===== src/rtl/squarer_mod_reduce_pkg.sv =====
// Shared types and sizing helpers for the squarer modular-reduction stage.
package squarer_mod_pkg;

  typedef enum logic [1:0] {IDLE, BUSY, DONE} state_t;

  function automatic int steps_per_op(input int numbits, input int bits_per_cycle);
    return (2 * numbits) / bits_per_cycle;
  endfunction

  // Counter must hold 0 .. steps_per_op inclusive.
  function automatic int cnt_width(input int numbits, input int bits_per_cycle);
    return $clog2(steps_per_op(numbits, bits_per_cycle) + 1);
  endfunction

  localparam int DEF_CNT_W = cnt_width(32, 1);

endpackage


===== src/rtl/squarer_mod_reduce_step.sv =====
// One restoring shift-subtract step: r' = ((r << 1) | bit) reduced once by M.
module mod_shift_sub_step #(
  parameter int NUMBITS = 32
) (
  input  logic [NUMBITS:0]   r_i,
  input  logic               bit_i,
  input  logic [NUMBITS-1:0] m_i,
  output logic [NUMBITS:0]   r_o
);

  logic [NUMBITS+1:0] sh;
  logic [NUMBITS:0]   diff;
  logic               ge;

  // With r < M on entry the shifted value is below 2M, so one subtract restores the invariant.
  always_comb begin
    sh   = {r_i, bit_i};
    ge   = (sh >= {2'b00, m_i});
    diff = sh[NUMBITS:0] - {1'b0, m_i};
    r_o  = ge ? diff : sh[NUMBITS:0];
  end

endmodule


===== src/rtl/squarer_mod_reduce.sv =====
// Sequential (square mod M) reduction behind valid/ready handshakes, BITS_PER_CYCLE steps per cycle.
module squarer_mod_reduce
  import squarer_mod_pkg::*;
#(
  parameter int NUMBITS        = 32,
  parameter int BITS_PER_CYCLE = 1
) (
  input  logic                   clk,
  input  logic                   rst,
  input  logic                   in_valid,
  output logic                   in_ready,
  input  logic [2*NUMBITS-1:0]   in_product,
  input  logic [NUMBITS-1:0]     in_modulus,
  output logic                   out_valid,
  input  logic                   out_ready,
  output logic [NUMBITS-1:0]     out_rem,
  output logic                   out_err
);

  localparam int STEPS = steps_per_op(NUMBITS, BITS_PER_CYCLE);
  localparam int CNT_W = cnt_width(NUMBITS, BITS_PER_CYCLE);
  localparam logic [CNT_W-1:0] LAST = CNT_W'(STEPS - 1);

  if (!((BITS_PER_CYCLE == 1) || (BITS_PER_CYCLE == 2) || (BITS_PER_CYCLE == 4)) ||
      (((2 * NUMBITS) % BITS_PER_CYCLE) != 0)) begin : g_param_check
    $error("squarer_mod_reduce: BITS_PER_CYCLE must be 1, 2 or 4 and divide 2*NUMBITS");
  end

  state_t                 state_q, state_d;
  logic [2*NUMBITS-1:0]   prod_q, prod_d;
  logic [NUMBITS-1:0]     mod_q, mod_d;
  logic [NUMBITS:0]       r_q, r_d;
  logic [CNT_W-1:0]       cnt_q, cnt_d;
  logic [NUMBITS-1:0]     rem_q, rem_d;
  logic                   err_q, err_d;

  wire  [NUMBITS:0]       chain [BITS_PER_CYCLE+1];

  assign chain[0] = r_q;

  // Product bits are consumed MSB-first; the product register shifts left each BUSY cycle.
  for (genvar g = 0; g < BITS_PER_CYCLE; g++) begin : g_step
    mod_shift_sub_step #(.NUMBITS(NUMBITS)) u_step (
      .r_i   (chain[g]),
      .bit_i (prod_q[2*NUMBITS-1-g]),
      .m_i   (mod_q),
      .r_o   (chain[g+1])
    );
  end

  always_comb begin
    state_d   = state_q;
    prod_d    = prod_q;
    mod_d     = mod_q;
    r_d       = r_q;
    cnt_d     = cnt_q;
    rem_d     = rem_q;
    err_d     = err_q;
    in_ready  = 1'b0;
    out_valid = 1'b0;
    case (state_q)
      IDLE: begin
        in_ready = 1'b1;
        if (in_valid) begin
          prod_d = in_product;
          mod_d  = in_modulus;
          r_d    = '0;
          cnt_d  = '0;
          if (in_modulus == '0) begin
            rem_d   = '0;
            err_d   = 1'b1;
            state_d = DONE;
          end else begin
            state_d = BUSY;
          end
        end
      end
      BUSY: begin
        prod_d = prod_q << BITS_PER_CYCLE;
        r_d    = chain[BITS_PER_CYCLE];
        cnt_d  = cnt_q + 1'b1;
        if (cnt_q == LAST) begin
          rem_d   = chain[BITS_PER_CYCLE][NUMBITS-1:0];
          err_d   = 1'b0;
          state_d = DONE;
        end
      end
      DONE: begin
        out_valid = 1'b1;
        if (out_ready) state_d = IDLE;
      end
      default: state_d = IDLE;
    endcase
  end

  always_ff @(posedge clk) begin
    if (rst) begin
      state_q <= IDLE;
      prod_q  <= '0;
      mod_q   <= '0;
      r_q     <= '0;
      cnt_q   <= '0;
      rem_q   <= '0;
      err_q   <= 1'b0;
    end else begin
      state_q <= state_d;
      prod_q  <= prod_d;
      mod_q   <= mod_d;
      r_q     <= r_d;
      cnt_q   <= cnt_d;
      rem_q   <= rem_d;
      err_q   <= err_d;
    end
  end

  assign out_rem = rem_q;
  assign out_err = err_q;

endmodule

===== config.mk =====
export PLATFORM = ihp-sg13g2
export DESIGN_NAME = squarer_mod_reduce
export DESIGN_NICKNAME = d
export VERILOG_FILES = /design/src/rtl/squarer_mod_reduce_pkg.sv /design/src/rtl/squarer_mod_reduce_step.sv /design/src/rtl/squarer_mod_reduce.sv
export SDC_FILE = /design/constraint.sdc
export NUM_CORES = 1
export LEC_CHECK = 0
export BUFFER_PORTS_ARGS = -buffer_cell sg13g2_buf_4
export CAP_MARGIN = 20
export CORE_ASPECT_RATIO = 2
export CORE_MARGIN = 35
export CORE_UTILIZATION = 54
export DETAILED_ROUTE_END_ITERATION = 7
export HOLD_SLACK_MARGIN = 0.1
export PLACE_DENSITY = 0.76
export RECOVER_POWER = 25
export SETUP_SLACK_MARGIN = 0.2
export SYNTH_ARGS = -nofsm -noshare
export SYNTH_HDL_FRONTEND = slang
export SYNTH_SLANG_ARGS = --single-unit

===== constraint.sdc =====
create_clock -name clk -period 2.3 [get_ports clk]
set_input_delay 0.23 -clock clk [delete_from_list [all_inputs] [get_ports clk]]
set_output_delay 0.23 -clock clk [all_outputs]
set_load 0.03 [all_outputs]

==> results of run 1 <==
-- path summary, 6_finish.rpt --
check / startpoint / endpoint / slack (ps) / cells after the start
min: in_product[31] / prod_q[31] / 120 / 5
max reg2reg: r_q[0] / out_rem[28] / 30 / 16
max: r_q[0] / out_rem[28] / 30 / 16
min reg2reg: out_rem[16] / out_rem[16] / 290 / 2
-- final cells by class --
| class | instances | area share |
|---|---|---|
| Sequential cell | 171 | 0.3292 |
| Clock inverter | 11 | 0.002348 |
| Clock buffer | 49 | 0.05897 |
| Inverter | 28 | 0.005976 |
| Timing Repair Buffer | 416 | 0.1811 |
| Tie cell | 171 | 0.04866 |
| Multi-Input combinational cell | 1016 | 0.3737 |
-- stage by stage --
| stage | util | cell area, um^2 | setup slack, ps | hold slack, ps | power (W) |
|---|---|---|---|---|---|
| 3_5_place_dp | 0.6506 | 21910 | 54.75 | 287.4 | 0.006260 |
| 4_1_cts | 0.7387 | 24880 | 198.8 | 100.1 | 0.009482 |
| 2_1_floorplan | - | 19820 | 452.3 | 270.0 | 0.005687 |
| 6_report | 0.7572 | 25510 | 33.05 | 119.7 | 0.009964 |
| 3_3_place_gp | 0.6506 | 21910 | 104.3 | 281.1 | 0.006231 |
| 5_1_grt | 0.7572 | 25510 | -60.37 | 109.4 | 0.01034 |
-- cells by family (layout without fill, tap and decap cells) --
logic type                Yosys count  count (layout)  share of synthesized area
DFF                               171             171                     0.4507
buffers and inverters             141             504                    0.05525
xor gates and xnor gates           58              58                    0.04530
muxes                               2               2                   0.001952
AOI/OAI and AO/OA                 340             340                     0.1734
and+or+nand+nor                   616             616                     0.2730
other                               1             171                  0.0003905
-- sequential cells by signal (all words and copies together), names as in the netlist --
| name | count |
|---|---|
| out_rem | 32 |
| state_q | 2 |
| out_err | 1 |
| prod_q | 64 |
| cnt_q | 7 |
| mod_q | 32 |
| r_q | 33 |
-- repair_timing --
action | CTS | global route
gates resized for setup | 12 | 107
hold buffers | 70 | 0
setup endpoints to repair | 43 | 61
hold endpoints to repair | 70 | 0
pin swaps | 11 | 94
setup buffers | 27 | 46
-- critical path: stages (launching register included) --
cell and delay (ps):
sg13g2_dfrbpq_2 190, sg13g2_buf_1 80, sg13g2_nor2b_1 80, sg13g2_a221oi_1 80, sg13g2_buf_1 110, sg13g2_o21ai_1 190, sg13g2_a21oi_2 110, sg13g2_o21ai_1 190
sg13g2_nand3_1 160, sg13g2_a21oi_2 140, sg13g2_and2_2 210, sg13g2_buf_2 110, sg13g2_buf_2 80, sg13g2_nor2_2 40, sg13g2_xnor2_1 130, sg13g2_o21ai_1 120
sg13g2_and2_1 110
-- cell usage after synthesis, types with 14 or more instances --
library cell and number:
sg13g2_buf_1 100, sg13g2_inv_1 28, sg13g2_o21ai_1 73, sg13g2_nand2_1 243, sg13g2_nand2b_1 39, sg13g2_nor2b_1 36
sg13g2_nor4_1 16, sg13g2_nor3_1 32, sg13g2_a22oi_1 21, sg13g2_nand3_1 48, sg13g2_xor2_1 14, sg13g2_dfrbpq_1 171
sg13g2_and2_1 23, sg13g2_nor2_1 134, sg13g2_xnor2_1 44, sg13g2_a21oi_1 223
-- routing by layer --
layer   track usage  share of wire
Metal3       0.1229           0.37
Metal2       0.2502           0.53
Metal4     0.009819          0.093
Metal5            0        0.00040
-- power by group --
part           internal, W  total (W)  switching [W]
sequential         0.00430    0.00441       0.000116
combinational      0.00112    0.00247        0.00135
clock              0.00208    0.00308        0.00100
total              0.00749    0.00996        0.00247
==> results.txt, run 1 <==
The run finished, with violations left. The final reports fail on max-fanout violations. The routed length on Metal4 is 4439 um. TritonCTS created 49 clock buffers.

The via density per instance came out at 5.836. During placement, the flow inserted port buffers numbering 134. Dividing the final minimum period by the clock period gives 0.9856.

The count of TritonRoute iterations in the first routing pass is 5. The number of antenna violations at the first check in global routing is 0. For this block, the initial DRC count from the detailed router was 834. The number of warnings reported in the yosys synthesis log came out at 1.

The total half-perimeter wirelength after legalization and detailed placement is 35800 um. The wire length on Metal2 is 25490 um. Summing every instance area after synthesis gives 18590 um^2. The worst-case headroom to the max-slew limit is 0.8260.

The top flip-flop cell by instance count after synthesis is sg13g2_dfrbpq_1. Clock-pin slew was measured on the worst setup and hold paths at 30 ps. The number of nets with antenna violations after detailed routing is 0.

Setup repair after global routing could not meet its margin everywhere. Leaving out fill and tap cells, the most frequent cell in the layout is sg13g2_nand2_1. The time the worst path needs with I/O delays and setup is 2267 ps.

The synthesized netlist cell count came out at 1329. VDD sags by at most 12460 uV. The clock network latency to the later pin of the worst-skew pair came out at 380 ps.

The final route contains 10870 vias. The total count of hold-check failures in the final report came out at 0. The buffer depth of the longest clock path is 3. The kind of capture point of the worst setup path is a flip-flop. At the worst endpoint, the required time is 2560 ps. The floorplan step defined a die boundary enclosing 66870 um^2. The analysis attributes to cell leakage a power of 686.8 nW.

The number of violations of the max-capacitance limit came out at 0. Sorting the synthesized cells by area gives the leading types as sg13g2_dfrbpq_1 (45%), sg13g2_a21oi_1 (11%), sg13g2_nand2_1 (9.5%). The final count of negative-setup-slack endpoints is 0. The I/O pin count is 135. The largest clock skew in the final design is 11.74 ps. The number of placement rows is 68. The total instance count after detailed placement came out at 1659. The antenna cell count is 0.

Timing would allow up to 441.1 MHz. The path class of the tightest hold or removal check is in2reg. After detailed routing, the total wire length is 47730 um. The total congestion overflow came out at 0.

The register area came out at 8397 um^2. The area occupied by multi-input gates came out at 9531 um^2. CTS placed an instance of sg13g2_buf_8 at the clock tree root. The clock tree from TritonCTS is done. The overall die height came out at 332.4 um.

The global-route total usage across every layer is 0.09252. Of all nets on the critical path, the largest fanout is 6. The synthesized netlist contains 35 unique library cells. The well tap count came out at 0.

The post-detailed-route DRC marker count is 0. The post-synthesis register bit count came out at 171. The max-fanout violation count came out at 1. The sequential-to-total area share from yosys stat is 0.4507. The number of fill cells in the layout came out at 1518.

The initial core utilization came out at 0.5518. The worst setup path is of the reg2reg kind. The fraction of synthesized cell area taken by the top area cell type came out at 0.4507.

The number of global-route vias before repair is 10220. Of the cells placed in the final design, the portion with a size suffix greater than 1 is 0.1509. The number of max-slew violations in the final report is 0.

The count of cells in the finished layout, fillers not included, comes to 1862. The number of sinks driven by the clock tree came out at 171. The worst setup path is launched from a flip-flop. The detailed-route wire length per cell is 25.63 um. The slew of the pin with the lowest slew margin is 436.4 ps. The library cells used most frequently in the layout, excluding fill and tap cells, are sg13g2_nand2_1 (234), sg13g2_a21oi_1 (202), sg13g2_buf_1 (201).

The placeable core area came out at 33680 um^2. Setup total negative slack on the finished layout was measured at 0 ps. The first-pass GRT wire length is 70700 um. At the end of routability-driven placement, the weighted congestion stood at 0.5411.

The mean cell area of the mapped netlist came out at 13.99 um^2. Entering global routing, the biggest net connects 17 pins. The synthesized design spends more area on one cell type than any other, namely sg13g2_dfrbpq_1. The critical path arrival is 2520 ps. Detailed routing placed a total of 17780 um of wire on Metal3. The floorplan die width is 201.2 um. The number of levels in the clock H-tree came out at 5. The total power per unit cell area came out at 390.7 nW/um^2.

The net total in the final layout is 1953. The area overhead of the layout relative to synthesis is 37.22%.
Power figures use the tool's default switching activity.
==> inputs of run 2 (changes only) <==
--- a/config.mk
+++ b/config.mk
@@ -12,7 +12,7 @@
 export CORE_UTILIZATION = 54
 export DETAILED_ROUTE_END_ITERATION = 7
 export HOLD_SLACK_MARGIN = 0.1
-export PLACE_DENSITY = 0.76
+export PLACE_DENSITY = 0.87
 export RECOVER_POWER = 25
 export SETUP_SLACK_MARGIN = 0.2
 export SYNTH_ARGS = -nofsm -noshare
==> run 2 against run 1 <==
Wire length up 4.6%. Highest routed layer unchanged. Design area down 1.3%. Non-clock buffer count down 19. Register-to-register slack worse by 20 ps. Power down 0.45%. First-iteration DRC count up 12%. The flow still finishes with violations (max-fanout violations). Hold slack better by 1.8 ps. Core utilization down 0.97 points. Worst setup slack worse by 20 ps.
==> results.txt, run 2 (synthesized netlist as in run 1, its figures left out) <==
The number of placement rows came out at 68 (unchanged). The count of input and output buffers came out at 134 (unchanged). The final-layout setup total negative slack is 0 ps (unchanged). In this run the worst hold path is classified as in2reg. The number of levels in the clock H-tree is 5 (unchanged).

The total count of hold-check failures in the final report is 0 (unchanged). The final worst slack is 13.39 ps (-19.67 ps). The number of antenna violations at the first check in global routing is 0 (unchanged). The required arrival time at the worst endpoint came out at 2550 ps (about the same). The cell area after layout came out at 25180 um^2 (-1.3%).

The critical path arrival came out at 2540 ps (+20 ps). The placed standard-cell area was 21890 um^2 (about the same). The peak supply drop was 42900 uV (+240%). The hold-critical path depth is 5 (unchanged). In the final layout, the registers with the most flip-flops are prod_q: 64 flops, r_q: 33 flops. The worst-case headroom to the max-slew limit came out at 0.8476 (+0.02163). The detailed-route wire length per cell came out at 27.08 um (+5.6%). The largest net degree at the start of global routing came out at 17 (unchanged). The first-iteration detailed-routing DRC count is 936 (+12%). The fraction of final layout cells sized beyond drive strength 1 was 0.1378 (-0.01309). The flip-flop count of the largest register, all copies and words added came out at 64 (unchanged).

The final count of negative-setup-slack endpoints came out at 0 (unchanged). Counting flops per register, the top entry is prod_q. The clock-pin slew on the worst setup and hold paths is 30 ps (about the same). The first-pass GRT wire length came out at 69520 um (-1.7%). The floorplan die width is 201.2 um (unchanged). The leakage component of the power is 725.2 nW (+5.6%).

In this run the critical register-to-register path is captured at r_q[14]. The maximum operating frequency is 437.3 MHz (-0.86%). The number of cells on the worst reg-to-reg path is 15 (-1).

The overall die height is 332.4 um (unchanged). The pre-CTS setup slack was 16.43 ps (-38.32 ps). The die footprint came out at 66870 um^2 (unchanged).

The total congestion overflow was 0 (unchanged). In the layout the commonest cells are sg13g2_nand2_1 (240), sg13g2_buf_1 (219), sg13g2_a21oi_1 (206). The via density per instance is 6.156 (+5.5%). Setup repair after global routing could not meet its margin everywhere.

The area overhead of the layout relative to synthesis is 35.46%. The run finished, with violations left. The worst setup slack for register-to-register paths is 10 ps (-20 ps).

The number of violations of the max-capacitance limit was 0 (unchanged). The global-route total usage across every layer is 0.09085 (-0.001670). The start point of the worst min-delay path is in_product[40]. The max-fanout violation count is 1 (unchanged). The number of max-slew violations in the final report came out at 0 (unchanged). The initial core utilization is 0.5518 (unchanged). The number of vias after detailed routing came out at 11350 (+4.4%). The global placer's final weighted congestion is 0.5448 (+0.68%). The number of sinks driven by the clock tree came out at 171 (unchanged). The total chip power is 0.009919 W (-0.45%). The cell family contributing the most delay on the critical path is compound AO/OA/AOI/OAI gates. The slowest stage of the critical path is the sg13g2_a221oi_1 cell. The count of buffering cells on the critical path with inverters included is 4 (unchanged).

The time the worst path needs with I/O delays and setup was 2287 ps (+19.67 ps). The largest clock skew in the final design came out at 11.86 ps (+0.1207 ps). The I/O pin count came out at 135 (unchanged). For hold timing, the worst endpoint is prod_q[40]. TritonCTS built the clock tree. The kind of capture point of the worst setup path is a flip-flop. The total wire length after detailed routing came out at 49900 um (+4.6%). The critical path in this run is classified as reg2reg. The antenna cell count came to 0 (unchanged). The placeable core area is 33680 um^2 (unchanged). The clock network latency to the later pin of the worst-skew pair came out at 370 ps (about the same). The buffer depth of the longest clock path is 3 (unchanged). The largest fanout on the critical path is 4 (-2).

The cell that appears most often on the critical path is sg13g2_o21ai_1. The slew of the pin with the lowest slew margin is 382.2 ps (-54.24 ps). The most common cell after layout, fill and taps aside is sg13g2_nand2_1. The critical path's largest stage delay was 240 ps (+30 ps). CTS placed an instance of sg13g2_buf_8 at the clock tree root.

The net total in the final layout came out at 1934 (-0.97%). The checks that failed: max-fanout violations. The number of nets with antenna violations after detailed routing is 0 (unchanged). The total power per unit cell area came out at 393.9 nW/um^2 (+0.84%). The worst setup path is launched from a flip-flop. The number of global-route vias before repair came out at 10030 (-1.8%).

The worst register-to-register path begins at mod_q[1]. The count of TritonRoute iterations in the first routing pass came out at 5 (unchanged). The critical path goes through nand2b_1, a221oi_1, o21ai_1, nand4_1, buf_2, buf_1, buf_1, nand3_1, buf_2, o21ai_1, nand3_1, a22oi_1, xnor2_1, o21ai_1, and2_2. The number of buffers created by CTS was 49 (unchanged). The total half-perimeter wirelength after legalization and detailed placement was 35960 um (+0.45%). The post-detailed-route DRC marker count is 0 (unchanged). The well tap count is 0 (unchanged). The post-layout utilization of the core is 0.7475 (-0.009696).

The final cycle utilization of the critical path came out at 0.9942 (+0.008552).
## run 2: cell count changes in the layout (fill, tap and decap cells not counted), sizes merged
cell         before  now
dlygate4sd3      70   55
buf             395  391
## run 2: worst register-to-register path, stage by stage, from the launching register on
cell	delay (ps)
sg13g2_dfrbpq_2	190
sg13g2_nand2b_1	100
sg13g2_a221oi_1	240
sg13g2_o21ai_1	190
sg13g2_nand4_1	90
sg13g2_buf_2	110
sg13g2_buf_1	100
sg13g2_buf_1	90
sg13g2_nand3_1	90
sg13g2_buf_2	120
sg13g2_o21ai_1	160
sg13g2_nand3_1	150
sg13g2_a22oi_1	140
sg13g2_xnor2_1	140
sg13g2_o21ai_1	110
sg13g2_and2_2	140
## run 2: area by class of cell
cell class              count  area [um^2]
fillers                  1399         8504
flip-flops and latches    171         8410
tie cells                 171         1241
clock inverters            11        59.88
multi-input cells        1016         9497
clock buffers              49         1504
repair buffers            397         4313
inverters                  28        154.2
## run 2: how the worst max path moves through the flow
stage / startpoint / end / cells after the start
floorplan: r_q[23] / out_rem[29] / 13
global placement: mod_q[6] / out_rem[17] / 12
detailed placement: mod_q[10] / out_rem[26] / 13
CTS: r_q[12] / out_rem[2] / 14
global route: mod_q[11] / r_q[22] / 13
finish: mod_q[1] / r_q[14] / 15
## run 2: per-layer routing
layer   vias up  GRT usage  routed length (um)
Metal5        -          0                  83
Metal3      760     0.1166               17920
Metal1     5465          -                   -
Metal4       22    0.01124                6361
Metal2     5098     0.2491               25540
## run 2: where the power goes
part,total [W],internal (W),switching [W]
Sequential,0.00442,0.00430,0.000119
Combinational,0.00242,0.00107,0.00136
Clock,0.00308,0.00208,0.00100
## run 2: what timing repair did
item,CTS,global route
gates resized for setup,9,88
endpoints found under the setup margin,57,60
pin swaps,10,80
setup buffers,16,56
gates cloned,0,0
hold buffers,50,5
endpoints found under the hold margin,49,5
## run 2: metrics by stage
step / cells / hold WS [ps]
after floorplan: 1499 / 270.0
after global placement: 1656 / 283.8
after detailed placement: 1656 / 285.0
after CTS: 1782 / 101.5
after global routing: 1843 / 101.5
final: 1843 / 121.5
